**config.mk**
```make
export PLATFORM = ihp-sg13g2
export DESIGN_NAME = pong_ctrl_regs_flat
export DESIGN_NICKNAME = d
export VERILOG_FILES = /design/src/rtl/pong_ctrl_regs_if.sv /design/src/rtl/pong_ctrl_regs.sv /design/src/flat_wrapper.sv
export SDC_FILE = /design/constraint.sdc
export NUM_CORES = 1
export LEC_CHECK = 0
export BUFFER_PORTS_ARGS = -buffer_cell sg13g2_buf_2
export CAP_MARGIN = 20
export CORE_UTILIZATION = 54
export DETAILED_ROUTE_END_ITERATION = 8
export PLACE_DENSITY = 0.85
export SLEW_MARGIN = 10
export SYNTH_ARGS = -nofsm -noshare
export SYNTH_HDL_FRONTEND = slang
export SYNTH_SLANG_ARGS = --single-unit
```
**constraint.sdc**
```tcl
create_clock -name sys_clk -period 1.3 [get_ports sys_clk]
set_input_delay 0 -clock sys_clk [delete_from_list [all_inputs] [get_ports sys_clk]]
set_output_delay 0 -clock sys_clk [all_outputs]
set_load 0.01 [all_outputs]
```
**src/rtl/pong_ctrl_regs_if.sv**
```systemverilog
`default_nettype none
// +------------------------------------------------------------------+
// | Module   : pong_ctrl_regs_if                                     |
// | Brief    : XB data-memory bus seen by the pong register block    |
// | Revision : 1.0                                                   |
// +------------------------------------------------------------------+
interface pong_ctrl_regs_if;
  logic       dm_sel;
  logic [7:0] ramadr;
  logic       ramwe;
  logic       ramre;
  logic [7:0] dbus_in;
  logic [7:0] dbus_out;
  logic       io_out_en;

  modport master (
    output dm_sel, ramadr, ramwe, ramre, dbus_in,
    input  dbus_out, io_out_en
  );

  modport slave (
    input  dm_sel, ramadr, ramwe, ramre, dbus_in,
    output dbus_out, io_out_en
  );
endinterface
`default_nettype wire

```
**src/rtl/pong_ctrl_regs.sv**
```systemverilog
`default_nettype none
// +------------------------------------------------------------------+
// | Module   : pong_ctrl_regs                                        |
// | Brief    : XB-bus paddle/control/score registers, pulses and POR |
// | Revision : 1.0                                                   |
// +------------------------------------------------------------------+
module pong_ctrl_regs #(
  parameter int         NUM_PADDLES = 2,
  parameter logic [7:0] BASE_ADDR   = 8'hE0,
  parameter int         PAD_RST     = 100,
  parameter int         PULSE_LEN   = 10,
  parameter int         POR_WAIT    = 20,
  parameter int         POR_WIDTH   = 380,
  parameter int         SCORE_W     = 4
) (
  input  logic                           sys_clk,
  input  logic                           rst_clk,
  pong_ctrl_regs_if.slave                bus,
  input  logic [NUM_PADDLES-1:0]         point_evt_i,
  output logic [8*NUM_PADDLES-1:0]       pad_pos_o,
  output logic [SCORE_W*NUM_PADDLES-1:0] scores_o,
  output logic [1:0]                     ball_speed_o,
  output logic                           demo_mode_o,
  output logic                           serv_ball_o,
  output logic                           game_rst_o,
  output logic                           game_rst_n_o
);

  localparam logic [7:0] c_off_cr  = 8'(NUM_PADDLES);
  localparam logic [7:0] c_off_sr  = 8'(NUM_PADDLES + 1);
  localparam logic [7:0] c_off_sc  = 8'(NUM_PADDLES + 2);
  localparam logic [7:0] c_span    = 8'(2 * NUM_PADDLES + 2);
  localparam logic [7:0] c_pulse   = 8'(PULSE_LEN);
  localparam logic [7:0] c_pad_rst = 8'(PAD_RST);
  localparam int         c_por_w   = $clog2(POR_WAIT + POR_WIDTH + 1);
  localparam logic [c_por_w-1:0] c_por_init = c_por_w'(POR_WAIT + POR_WIDTH);
  localparam logic [c_por_w-1:0] c_por_low  = c_por_w'(POR_WIDTH);

  logic [7:0]         pad_q     [NUM_PADDLES];
  logic [7:0]         pad_d     [NUM_PADDLES];
  logic [SCORE_W-1:0] score_q   [NUM_PADDLES];
  logic [SCORE_W-1:0] score_d   [NUM_PADDLES];
  logic [1:0]         speed_q,     speed_d;
  logic               demo_q,      demo_d;
  logic [7:0]         serve_cnt_q, serve_cnt_d;
  logic [7:0]         grst_cnt_q,  grst_cnt_d;
  logic [c_por_w-1:0] por_cnt_q,   por_cnt_d;

  logic [7:0] offset;
  logic       hit;
  logic       wr_en;
  logic       rd_en;
  logic       cr_wr;
  logic       score_clr;
  logic       por_done;
  logic [7:0] rd_data;

  // Offset arithmetic wraps, so addresses below BASE_ADDR land far outside the span.
  assign offset = bus.ramadr - BASE_ADDR;
  assign hit    = (offset < c_span);
  assign wr_en  = bus.dm_sel & bus.ramwe & hit;
  assign rd_en  = bus.dm_sel & bus.ramre & hit;
  assign cr_wr  = wr_en & (offset == c_off_cr);

  assign serv_ball_o  = (serve_cnt_q != 8'd0);
  assign game_rst_o   = (grst_cnt_q  != 8'd0);
  assign por_done     = (por_cnt_q == '0);
  assign game_rst_n_o = !((por_cnt_q != '0) && (por_cnt_q <= c_por_low));
  assign ball_speed_o = speed_q;
  assign demo_mode_o  = demo_q;

  // The reset-strobe write itself also clears, so a point landing in that
  // cycle never shows up during the pulse.
  assign score_clr = game_rst_o | (cr_wr & bus.dbus_in[0]);

  always_comb begin
    for (int i = 0; i < NUM_PADDLES; i++) begin
      pad_d[i]   = pad_q[i];
      score_d[i] = score_q[i];
      if (wr_en && (offset == 8'(i))) begin
        pad_d[i] = bus.dbus_in;
      end
      if (score_clr) begin
        score_d[i] = '0;
      end else if (point_evt_i[i] && (score_q[i] != '1)) begin
        score_d[i] = score_q[i] + SCORE_W'(1);
      end
    end
  end

  always_comb begin
    speed_d     = speed_q;
    demo_d      = demo_q;
    serve_cnt_d = (serve_cnt_q != 8'd0) ? serve_cnt_q - 8'd1 : serve_cnt_q;
    grst_cnt_d  = (grst_cnt_q  != 8'd0) ? grst_cnt_q  - 8'd1 : grst_cnt_q;
    por_cnt_d   = (por_cnt_q != '0) ? por_cnt_q - c_por_w'(1) : por_cnt_q;
    if (cr_wr) begin
      speed_d = bus.dbus_in[3:2];
      demo_d  = bus.dbus_in[7];
      if (bus.dbus_in[1]) begin
        serve_cnt_d = c_pulse;
      end
      if (bus.dbus_in[0]) begin
        grst_cnt_d = c_pulse;
      end
    end
  end

  always_ff @(posedge sys_clk or posedge rst_clk) begin
    if (rst_clk) begin
      for (int i = 0; i < NUM_PADDLES; i++) begin
        pad_q[i]   <= c_pad_rst;
        score_q[i] <= '0;
      end
      speed_q     <= 2'b01;
      demo_q      <= 1'b1;
      serve_cnt_q <= 8'd0;
      grst_cnt_q  <= 8'd0;
      por_cnt_q   <= c_por_init;
    end else begin
      pad_q       <= pad_d;
      score_q     <= score_d;
      speed_q     <= speed_d;
      demo_q      <= demo_d;
      serve_cnt_q <= serve_cnt_d;
      grst_cnt_q  <= grst_cnt_d;
      por_cnt_q   <= por_cnt_d;
    end
  end

  always_comb begin
    rd_data = 8'h00;
    if (rd_en) begin
      if (offset == c_off_cr) begin
        rd_data = {demo_q, 3'b000, speed_q, 2'b00};
      end else if (offset == c_off_sr) begin
        rd_data = {demo_q, 4'b0000, por_done, game_rst_o, serv_ball_o};
      end else begin
        for (int i = 0; i < NUM_PADDLES; i++) begin
          if (offset == 8'(i)) begin
            rd_data = pad_q[i];
          end
          if (offset == (c_off_sc + 8'(i))) begin
            rd_data = 8'(score_q[i]);
          end
        end
      end
    end
  end

  assign bus.dbus_out  = rd_data;
  assign bus.io_out_en = rd_en;

  for (genvar gi = 0; gi < NUM_PADDLES; gi++) begin : g_out
    assign pad_pos_o[8*gi +: 8]            = pad_q[gi];
    assign scores_o[SCORE_W*gi +: SCORE_W] = score_q[gi];
  end

endmodule
`default_nettype wire
```
**src/flat_wrapper.sv**
```systemverilog
// flat-port wrapper written by rule: the top's interface ports become plain ports
module pong_ctrl_regs_flat 
#(
  parameter int         NUM_PADDLES = 2,
  parameter logic [7:0] BASE_ADDR   = 8'hE0,
  parameter int         PAD_RST     = 100,
  parameter int         PULSE_LEN   = 10,
  parameter int         POR_WAIT    = 20,
  parameter int         POR_WIDTH   = 380,
  parameter int         SCORE_W     = 4
)
  (sys_clk, rst_clk, point_evt_i, pad_pos_o, scores_o, ball_speed_o, demo_mode_o, serv_ball_o, game_rst_o, game_rst_n_o, bus_dm_sel, bus_ramadr, bus_ramwe, bus_ramre, bus_dbus_in, bus_dbus_out, bus_io_out_en);
  pong_ctrl_regs_if bus_i ();
  input  logic sys_clk;
  input  logic rst_clk;
  input  logic [NUM_PADDLES-1:0] point_evt_i;
  output logic [8*NUM_PADDLES-1:0] pad_pos_o;
  output logic [SCORE_W*NUM_PADDLES-1:0] scores_o;
  output logic [1:0] ball_speed_o;
  output logic demo_mode_o;
  output logic serv_ball_o;
  output logic game_rst_o;
  output logic game_rst_n_o;
  input wire logic [$bits(bus_i.dm_sel)-1:0] bus_dm_sel;
  input wire logic [$bits(bus_i.ramadr)-1:0] bus_ramadr;
  input wire logic [$bits(bus_i.ramwe)-1:0] bus_ramwe;
  input wire logic [$bits(bus_i.ramre)-1:0] bus_ramre;
  input wire logic [$bits(bus_i.dbus_in)-1:0] bus_dbus_in;
  output wire logic [$bits(bus_i.dbus_out)-1:0] bus_dbus_out;
  output wire logic [$bits(bus_i.io_out_en)-1:0] bus_io_out_en;
  assign bus_i.dm_sel = bus_dm_sel;
  assign bus_i.ramadr = bus_ramadr;
  assign bus_i.ramwe = bus_ramwe;
  assign bus_i.ramre = bus_ramre;
  assign bus_i.dbus_in = bus_dbus_in;
  assign bus_dbus_out = bus_i.dbus_out;
  assign bus_io_out_en = bus_i.io_out_en;
  pong_ctrl_regs #(.NUM_PADDLES(NUM_PADDLES), .BASE_ADDR(BASE_ADDR), .PAD_RST(PAD_RST), .PULSE_LEN(PULSE_LEN), .POR_WAIT(POR_WAIT), .POR_WIDTH(POR_WIDTH), .SCORE_W(SCORE_W)) u_core (.sys_clk(sys_clk), .rst_clk(rst_clk), .bus(bus_i), .point_evt_i(point_evt_i), .pad_pos_o(pad_pos_o), .scores_o(scores_o), .ball_speed_o(ball_speed_o), .demo_mode_o(demo_mode_o), .serv_ball_o(serv_ball_o), .game_rst_o(game_rst_o), .game_rst_n_o(game_rst_n_o));
endmodule
```
; After elaboration in Yosys (flattened, before gate mapping)
; Index checks and enable logic that the tools add are counted.
[word_totals]
register_bits = 52
latch_bits = 0
ram_bits = 0
mem_bits_ro = 0
in_bits = 23
mem_count = 0
[classes]
n_addsub = 6
mul = 0
div = 0
magnitude_cmp = 2
eq_ne = 7
shift = 0
muxes = 17
bitwise = 7
n_reduce_logical = 13
[op_table]
columns = operator, n
row1 = $mux W8, 13
row2 = $eq A8 B2 Y1 const B, 2
row3 = $eq A8 B3 Y1 const B, 2
row4 = $mux W4, 4
row5 = $reduce_bool A8 Y1, 2
row6 = $sub A8 B1 Y8 const B, 2
row7 = $le A9 B9 Y1 const B, 1
row8 = $logic_not A9 Y1, 1
row9 = $reduce_bool A9 Y1, 1
row10 = $sub A9 B1 Y9 const B, 1
row11 = $add A4 B1 Y4 const B, 2
row12 = $eq A8 B1 Y1 const B, 1
row13 = $logic_not A8 Y1, 1
row14 = $lt A8 B3 Y1 const B, 1
row15 = $ne A4 B4 Y1 const B, 2
row16 = $sub A8 B8 Y8 const B, 1
row17 = $and A1 B1 Y1, 6
row18 = $logic_and A1 B1 Y1, 5
row19 = $reduce_bool A2 Y1, 2
row20 = $logic_not A1 Y1, 1
row21 = $or A1 B1 Y1, 1

; Longest topological paths before layout
; Gate-level depths: netlist (run 1).
[logic_depth]
depth_word = 9
depth_mapped = 7

; Worst setup path after synthesis (run 1)
; OpenSTA, ideal clock, no wires.
[synth_path]
path_kind = register to register
startpoint = reg u_core.serve_cnt_q[0]
endpoint = reg u_core.serve_cnt_q[2]
setup_ns = 0.122
t_arrival_ns = 1.012
required_time_ns = 1.178
slack_ns = 0.166
stages_incl_launch_ff = 7
period_less_slack_ns = 1.134
path_cell_list = dfrbpq_1 nor4_1 nand3b_1 nor2_1 inv_1 nand2_1 nor2_1
[synth_via]
elab_chain_cells = 4
word_cells_on_any_way = 5
[synth_rtl]
columns = element, line_no
row1 = from (decl), pong_ctrl_regs.sv:45  ; logic [7:0] serve_cnt_q, serve_cnt_d;
row2 = from (signal assigned), pong_ctrl_regs.sv:125  ; serve_cnt_q <= serve_cnt_d;
row3 = $reduce_bool A8 Y1 *, n/a
row4 = net serv_ball_o, flat_wrapper.sv:21  ; output logic serv_ball_o;
row5 = $mux W8 *, pong_ctrl_regs.sv:94  ; serve_cnt_d = (serve_cnt_q != 8'd0) ? serve_cnt_q - 8'd1 : serve_cnt_q;
row6 = $mux W8, pong_ctrl_regs.sv:100  ; if (bus.dbus_in[1]) begin
row7 = $mux W8 *, pong_ctrl_regs.sv:97  ; if (cr_wr) begin
row8 = net u_core.serve_cnt_d[2], pong_ctrl_regs.sv:45
; Mark *: on every way through the listed nets, which the timed path passes. The rest lies on a longest branch.
; A chain may end at the register's enable or synchronous reset.

; Worst setup path after layout (run 1)
[layout_path]
startpoint = reg u_core.por_cnt_q[2]
endpoint = out bus_dbus_out[2]
[layout_via]
elab_chain_cells = 4
[layout_rtl]
columns = element, line_no
row1 = from (decl), pong_ctrl_regs.sv:47  ; logic [c_por_w-1:0] por_cnt_q, por_cnt_d;
row2 = from (signal assigned), pong_ctrl_regs.sv:119  ; por_cnt_q <= c_por_init;
row3 = from (signal assigned), pong_ctrl_regs.sv:127  ; por_cnt_q <= por_cnt_d;
row4 = $logic_not A9 Y1, pong_ctrl_regs.sv:67  ; assign por_done = (por_cnt_q == '0);
row5 = $mux W8, pong_ctrl_regs.sv:136  ; end else if (offset == c_off_sr) begin
row6 = $mux W8, pong_ctrl_regs.sv:134  ; if (offset == c_off_cr) begin
row7 = $mux W8, pong_ctrl_regs.sv:133  ; if (rd_en) begin
row8 = to (decl), flat_wrapper.sv:29  ; output wire logic [$bits(bus_i.dbus_out)-1:0] bus_dbus_out;
; Every way passes these cells.

==> results of run 1 <==
-- flip-flops by register name (all words and copies together) (netlist names) --
signal,flops
u_core.ball_speed_o,2
u_core.por_cnt_q,9
u_core.pad_pos_o,16
u_core.demo_mode_o,1
u_core.serve_cnt_q,8
u_core.scores_o,8
u_core.grst_cnt_q,8
-- synthesized netlist by cell type, types with 4 or more instances --
master / number / share of area, %
o21ai_1: 24 / 4.8
nand2b_1: 7 / 1.4
nand3_1: 12 / 2.4
nor3_1: 8 / 1.6
and2_1: 7 / 1.4
xor2_1: 4 / 1.3
inv_1: 19 / 2.3
dfrbpq_1: 52 / 56
xnor2_1: 5 / 1.6
nand2_1: 22 / 3.5
nor2b_1: 5 / 0.99
mux2_1: 13 / 5.2
nor4_1: 4 / 0.95
a22oi_1: 4 / 0.95
or2_1: 4 / 0.79
a21oi_1: 11 / 2.2
nor2_1: 26 / 4.1
-- cells by family (layout without fill, tap and decap cells) --
logic type      after synthesis  after routing  share of synthesized area, %
flops                        52             52                          55.6
compound gates               41             41                          8.52
mux                          16             16                          7.65
buf+inv                      25            131                          3.65
simple gates                110            110                          21.7
xor+xnor                      9              9                          2.85
-- layout by cell type, fill, tap and decap left out, drive strengths merged --
cell and instances:
nand4 3, mux2 13, or4 3, or3 1
nor2b 5, mux4 3, a21oi 11, dlygate4sd3 10
xor2 4, and4 2, o21ai 24, xnor2 5
nand2 23, nand2b 7, nand3b 1, nor2 26
inv 23, nor4 6, a22oi 4, and2 7
and3 2, a221oi 2, or2 4, buf 98
dfrbpq 52, nand3 12, nor3 8
-- where the power goes --
group	total (mW)	switching [mW]	internal [mW]
registers	2.59	0.124	2.47
logic	0.492	0.232	0.259
clock network	0.589	0.325	0.264
-- what timing repair did --
action	in CTS	in global routing
pin swaps	3	7
resized for setup	4	6
setup buffers	3	3
endpoints found under the setup margin	4	10
endpoints found under the hold margin	21	0
hold buffers	10	0
-- area by class of cell --
cell class / instances / area, sq um
sequential: 52 / 2560
fill: 358 / 2340
multi-input combinational: 176 / 1890
timing repair buffer: 99 / 925
clock buffer: 9 / 131
inverter: 19 / 105
clock inverter: 4 / 21.8
-- final timing paths --
kind,from,end,slack [ns],cells past startpoint
worst max register to register,u_core.grst_cnt_q[1],u_core.scores_o[6],0.09,6
worst max-delay path,u_core.por_cnt_q[2],bus_dbus_out[2],0.03,6
worst min register to register,u_core.grst_cnt_q[0],u_core.grst_cnt_q[0],0.26,1
worst min-delay path,rst_clk,u_core.serve_cnt_q[0],0.09,2
min in group sys_clk,bus_ramwe,u_core.serve_cnt_q[3],0.09,4
max in group asynchronous,rst_clk,u_core.ball_speed_o[1],0.81,4
-- through the flow --
stage	hold WS, ns	std cells
finish	0.0876	359
global route	0.0769	359
CTS	0.0852	356
detailed placement	0.154	330
global placement	0.151	330
floorplan	0.0813	253
-- routing by layer --
layer	routed length (um)	track usage (%)	vias to the layer above
Metal3	3660	11.7	43
Metal4	244	0	0
Metal2	4820	20.1	919
Metal1	-	-	1127
Metal5	0	0	-
==> reports/metrics.yaml, run 1 <==
status: "finished, final reports clean"
antenna_left: 0
cp.arrival_ns: 1.27
maxCapViolCount: 0
relSlewSlack_pct: 85.5
antenna_found_initial: 0
hp-class: "input pin to asynchronous set/reset pin"
setup_tns_ns: 0
synthesis.area_sq_um: 4580
pin_count: 62
synth_warnings: 1
first_pass_iters: 4
placed_cell_area_sq_um: 5230
drcViolationCount: 0
ir_worst_vdd_mv: 11.0
cpPeakStageDelay_ns: 0.24
final.period_utilization_pct: 97.7
die_x_um: 127
tap_cells: 0
power_mw: 3.67
cts-htree-levels: 3
nNetsFinal: 380
cts_tree: "done"
drive_gt1_share_pct: 24.0
diodes: 0
crit_type: "register to output port"
die_h_um: 127
core-area_sq_um: 7970
layout_setup_ws_ns: 0.0295
period_needed_ns: 1.27
row_count: 23
place_hpwl_mm: 6.79
cts_num_sinks: 52
overflow: 0
grt_pass1_vias: 2163
startpoint_type: "register"
cts_root_buffer: "buf_4"
ys_seq_area_share_pct: 55.6
syn_nets: 276
fmax_ghz: 0.787
port_buffers: 61
cpLargestDelayFamily: "simple AND/OR/NAND/NOR gates"
syn_to_final_growth_pct: 22.9
postLayoutCoreUtil_pct: 70.6
gp_congestion: 0.531
dp_slack_ns: 0.0390
path_buf_inv: 1
finalSetupViolations: 0
drv_fanout: 0
yosys_register_bits: 52
grt_pass1_wl_mm: 13.6
drt-total-wl_mm: 8.73
initial_core_util_pct: 57.4
maxSlewViolCount: 0
die-area_sq_um: 16100
synth_area_per_cell_sq_um: 18.1
power.leakage_nw: 183
ys_types: 30
cts_buffers: 9
grt_start_max_net_pins: 9
crit_slowest_cell: "or4_1"
final_area_sq_um: 5630
worst_pin_slew_ns: 0.363
worstPathCellList: "or4_1, nor4_2, nand3_1, or3_1, o21ai_1, buf_2"
vias_per_cell: 5.82
fin_skew_ns: 0.00381
power_density_nw_per_um2: 652
vias: 2089
insertion_delay_ns: 0.24
drt_iter0_markers: 86
synth_ff_type: "dfrbpq_1"
wl_per_cell_um: 24.3
rsz0062_at_grt: "true"
synthCells: 253
cp.required_ns: 1.30
grtUsageTotal_pct: 7.70
clk_pin_slew_ns: 0.05
worstPathMaxFanout: 3
cts.path.max_buffers: 2
worstSetupEndpointType: "output port"
final-hold-violation-count: 0
No activity file was read; power rests on OpenSTA's default activity.
==> run 2: changes to the inputs <==
--- a/config.mk
+++ b/config.mk
@@ -9,7 +9,7 @@
 export CAP_MARGIN = 20
 export CORE_UTILIZATION = 54
 export DETAILED_ROUTE_END_ITERATION = 8
-export PLACE_DENSITY = 0.85
+export PLACE_DENSITY = 0.92
 export SLEW_MARGIN = 10
 export SYNTH_ARGS = -nofsm -noshare
 export SYNTH_HDL_FRONTEND = slang
==> reports/metrics.yaml, run 2 (same netlist as run 1, synthesis figures left out) <==
row_count: 23  # unchanged
worstPathCellList: "or4_1, nor4_2, nand3_1, or3_1, o21ai_1, buf_2"
largest_reg_flops: 16  # unchanged
worst_pin_slew_ns: 0.362  # -0.00103 ns
hold_slack_ns: 0.0969  # +0.00925 ns
r2r_end: "u_core.por_cnt_q[3]"
maxSlewViolCount: 0  # unchanged
cts.path.max_buffers: 2  # unchanged
place_hpwl_mm: 7.43  # +9.5%
rr_startpoint: "u_core.por_cnt_q[2]"
wl_per_cell_um: 26.8  # +10%
status: "finished, final reports clean"
placed_cell_area_sq_um: 5230  # -0.14%
drt-total-wl_mm: 9.72  # +11%
finalSetupViolations: 0  # unchanged
cts_root_buffer: "buf_4"
vias: 2308  # +10%
power_density_nw_per_um2: 657  # +0.64%
final.period_utilization_pct: 99.9  # +2.2 points
cp.required_ns: 1.30  # about the same
die_h_um: 127  # unchanged
drive_gt1_share_pct: 24.0  # +0.078 points
final_common_cell: "buf_2"
die_x_um: 127  # unchanged
grt_pass1_vias: 2203  # +1.8%
final_cells: 362  # +0.84%
worstSetupEndpointType: "output port"
postLayoutCoreUtil_pct: 70.8  # +0.25 points
cts_num_sinks: 52  # unchanged
hold_depth: 4
cts_tree: "done"
rr_worst_depth: 6  # unchanged
min_from: "bus_ramwe"
cp.arrival_ns: 1.30  # +0.03 ns
ff2ff_setup_slack_ns: 0.09  # about the same
grtUsageTotal_pct: 8.51  # +0.80 points
diodes: 0  # unchanged
pin_count: 62  # unchanged
antenna_found_initial: 0  # unchanged
mostFrequentLayoutCells: "64 x buf_2, 46 x dfrbpq_1, 28 x buf_1"
final-hold-violation-count: 0  # unchanged
syn_to_final_growth_pct: 23.3
tap_cells: 0  # unchanged
insertion_delay_ns: 0.24  # about the same
nNetsFinal: 383  # +0.79%
port_buffers: 61  # unchanged
power.leakage_nw: 187  # +2.5%
hold-path-endpoint: "u_core.serve_cnt_q[3]"
grt_start_max_net_pins: 9  # unchanged
path_buf_inv: 1  # unchanged
grt_pass1_wl_mm: 14.8  # +9.2%
clk_pin_slew_ns: 0.05  # about the same
overflow: 0  # unchanged
rsz0062_at_grt: "true"
cts-htree-levels: 3  # unchanged
power_mw: 3.71  # +0.99%
cts_buffers: 9  # unchanged
cpLargestDelayFamily: "simple AND/OR/NAND/NOR gates"
relSlewSlack_pct: 85.5  # about the same
fin_skew_ns: 0.00670  # +0.00290 ns
startpoint_type: "register"
core-area_sq_um: 7970  # unchanged
first_pass_iters: 5  # +1
drt_iter0_markers: 134  # +56%
final_area_sq_um: 5650  # +0.35%
cpPeakStageDelay_ns: 0.23  # about the same
setup_tns_ns: 0  # unchanged
period_needed_ns: 1.30  # +0.0287 ns
initial_core_util_pct: 57.4  # unchanged
die-area_sq_um: 16100  # unchanged
ir_worst_vdd_mv: 6.37  # -42%
crit_slowest_cell: "or4_1"
fmax_ghz: 0.770  # -2.2%
worstPathMaxFanout: 2  # -1
hp-class: "input pin to register"
layout_setup_ws_ns: 0.000814  # -0.0287 ns
dp_slack_ns: 0.0288  # -0.0102 ns
maxCapViolCount: 0  # unchanged
gp_congestion: 0.523  # -1.4%
drcViolationCount: 0  # unchanged
drv_fanout: 0  # unchanged
vias_per_cell: 6.38  # +9.6%
antenna_left: 0  # unchanged
crit_type: "register to output port"
placed_cells: 329  # -0.30%
[run 2: cell type report]
type	count	area (sq um)
timing repair buffer	102	947
inverter	19	107
sequential	52	2560
fill	331	2320
clock inverter	4	21.8
multi-input combinational	176	1880
clock buffer	9	131
[run 2: worst max path at each step]
stage	from	end	slack, ns	depth (start not counted)
final	u_core.por_cnt_q[2]	bus_dbus_out[2]	0.0008	6
after global routing	u_core.por_cnt_q[2]	bus_dbus_out[2]	-0.07	6
after CTS	u_core.por_cnt_q[2]	bus_dbus_out[2]	-0.06	6
after detailed placement	u_core.grst_cnt_q[0]	u_core.scores_o[6]	0.03	5
after global placement	u_core.grst_cnt_q[0]	u_core.scores_o[2]	0.11	5
after floorplan	u_core.serve_cnt_q[0]	u_core.serve_cnt_q[2]	0.17	6
[run 2: worst min-delay path: stages]
cell     delay (ns)
buf_2          0.08
nand4_1        0.06
buf_1          0.10
o21ai_1        0.05
[run 2: power by group]
group	internal, mW	switching, mW
combinational	0.258	0.250
clock	0.264	0.337
sequential	2.47	0.131
total	2.99	0.718
[run 2: repair_timing]
action,CTS,global route
pin swaps,7,5
resized for setup,7,4
hold buffers,10,0
setup buffers,8,2
endpoints found under the setup margin,5,7
endpoints found under the hold margin,21,0
cloned,0,0
[run 2: layer usage]
metal	GRT usage [%]	vias up	wire length, um	part of all wire, %
Metal3	11.1	130	3590	37
Metal5	0	-	4	0.041
Metal1	-	1140	-	-
Metal4	0.0883	2	588	6.1
Metal2	24.5	1036	5540	57
==> run 3: changes to the inputs <==
--- a/config.mk
+++ b/config.mk
@@ -7,6 +7,7 @@
 export LEC_CHECK = 0
 export BUFFER_PORTS_ARGS = -buffer_cell sg13g2_buf_2
 export CAP_MARGIN = 20
+export CORE_ASPECT_RATIO = 0.7
 export CORE_UTILIZATION = 54
 export DETAILED_ROUTE_END_ITERATION = 8
 export PLACE_DENSITY = 0.92
==> reports/metrics.yaml, run 3 (same netlist as run 1, synthesis figures left out) <==
die_x_um: 145  # +14%
worstPathMaxFanout: 3  # +1
cpPeakStageDelay_ns: 0.24  # about the same
vias: 2208  # -4.3%
pin_count: 62  # unchanged
drv_fanout: 0  # unchanged
placed_cells: 332  # +0.91%
switching_share_pct: 19.1  # -0.27 points
cp.required_ns: 1.30  # about the same
drcViolationCount: 0  # unchanged
insertion_delay_ns: 0.24  # about the same
antenna_found_initial: 0  # unchanged
tap_cells: 0  # unchanged
p_switching_uw: 706  # -1.6%
cts_num_sinks: 52  # unchanged
worstPathCellList: "or4_1, nor4_2, nand3_1, or3_1, o21ai_1, buf_2"
postLayoutCoreUtil_pct: 69.2  # -1.7 points
status: "finished, final reports clean"
clk_pin_slew_ns: 0.05  # about the same
worst_pin_slew_ns: 0.290  # -0.0721 ns
grt_start_max_net_pins: 9  # unchanged
final.period_utilization_pct: 95.7  # -4.3 points
hold_slack_ns: 0.0640  # -0.0329 ns
period_needed_ns: 1.24  # -0.0556 ns
place_hpwl_mm: 7.23  # -2.7%
final-hold-violation-count: 0  # unchanged
crit_type: "register to output port"
cts_tree: "done"
fin_skew_ns: 0.00366  # -0.00304 ns
port_buffers: 61  # unchanged
final_cells: 370  # +2.2%
drt-total-wl_mm: 9.43  # -3.0%
largest_reg_flops: 16  # unchanged
drive_gt1_share_pct: 24.6  # +0.56 points
cts.path.max_buffers: 2  # unchanged
ir_worst_vdd_mv: 6.22  # -2.3%
overflow: 0  # unchanged
power_mw: 3.70  # -0.22%
cp.arrival_ns: 1.24  # -0.06 ns
maxSlewViolCount: 0  # unchanged
power.share.combinational_pct: 13.5  # -0.2 points
fmax_ghz: 0.804  # +4.5%
power_density_nw_per_um2: 646  # -1.6%
first_pass_iters: 4  # -1
setup_tns_ns: 0  # unchanged
wl_per_cell_um: 25.5  # -5.1%
vias_per_cell: 5.97  # -6.4%
intPower_mw: 2.99  # +0.11%
die-area_sq_um: 16300  # +0.64%
drt_iter0_markers: 96  # -28%
crit_slowest_cell: "or4_1"
mostFrequentLayoutCells: "66 x buf_2, 46 x dfrbpq_1, 32 x buf_1"
diodes: 0  # unchanged
rr_startpoint: "u_core.grst_cnt_q[1]"
die_h_um: 112  # -12%
grt_pass1_wl_mm: 14.7  # -0.92%
cts_buffers: 9  # unchanged
worstSetupEndpointType: "output port"
nNetsFinal: 391  # +2.1%
finalSetupViolations: 0  # unchanged
grt_pass1_vias: 2226  # +1.0%
relSlewSlack_pct: 88.4  # +2.9 points
min_from: "bus_ramwe"
grtUsageTotal_pct: 8.08  # -0.43 points
cts_root_buffer: "buf_4"
power.leakage_nw: 196  # +4.6%
syn_to_final_growth_pct: 25.0
startpoint_type: "register"
maxCapViolCount: 0  # unchanged
final_common_cell: "buf_2"
initial_core_util_pct: 55.3  # -2.1 points
row_count: 20  # -13%
hp-class: "input pin to register"
cts-htree-levels: 3  # unchanged
gp_congestion: 0.544  # +4.0%
worstSetupStartpoint: "u_core.por_cnt_q[2]"
rsz0062_at_grt: "true"
antenna_left: 0  # unchanged
clkPwrFrac_pct: 16.4  # +0.2 points
seq_power_share_pct: 70.1  # about the same
core-area_sq_um: 8270  # +3.8%
[run 3: cell count changes in the layout (fill, tap and decap cells not counted)]
cell	previous run	this run
buf_1	28	32
buf_2	64	66
buf_4	9	11
inv_1	21	22
inv_2	2	1
nor2b_1	5	4
nor2b_2	0	1
[run 3: routing by layer]
metal / routed length, um / global-route usage [%] / part of all wire (%)
Metal3: 3890 / 11.6 / 41
Metal5: 0 / 0 / 0
Metal4: 402 / 0.532 / 4.3
Metal2: 5140 / 21.8 / 55
[run 3: timing repair]
| item | 4_1_cts | 5_1_grt |
|---|---|---|
| setup buffers | 5 | 10 |
| hold buffers | 10 | 0 |
| hold endpoints to repair | 21 | 0 |
| setup endpoints to repair | 5 | 6 |
| gates resized for setup | 4 | 9 |
| pin swaps | 4 | 7 |
[run 3: worst paths after layout]
path                                     endpoint  slack, ns  cells after the start
max                               bus_dbus_out[2]       0.06                      6
min                        u_core.ball_speed_o[0]       0.06                      3
max reg2reg                    u_core.scores_o[6]       0.09                      6
min reg2reg                u_core.ball_speed_o[0]       0.29                      2
max in group asynchronous   u_core.serve_cnt_q[0]       0.81                      4
min in group asynchronous     u_core.por_cnt_q[3]       0.09                      2
[run 3: final cells by class]
type / instances / area [sq um]
flip-flops and latches: 52 / 2560
fillers: 381 / 2550
multi-input cells: 176 / 1890
repair buffers: 110 / 1020
clock buffers: 9 / 131
inverters: 19 / 105
clock inverters: 4 / 21.8
[run 3: stage by stage]
stage	instance area [sq um]	worst slack, ns
global placement	5260	0.125
CTS	5630	-0.0123
detailed placement	5260	0.0421
global route	5720	-0.0617
finish	5720	0.0564
floorplan	4580	0.166
[run 3: power by group through the flow]
stage	Clock (mW)	Sequential, mW	Combinational [mW]
global route	0.681	2.61	0.564
finish	0.605	2.59	0.499
global placement	0	2.59	0.437
CTS	0.618	2.59	0.488
detailed placement	0	2.61	0.459
floorplan	0	2.58	0.327
[run 3: worst max-delay path: cells and delay by family (launching register included)]
kind	cells	cell delay, ns
buf+inv	1	0.11
simple gates	4	0.66
compound gates	1	0.04
flops	1	0.19
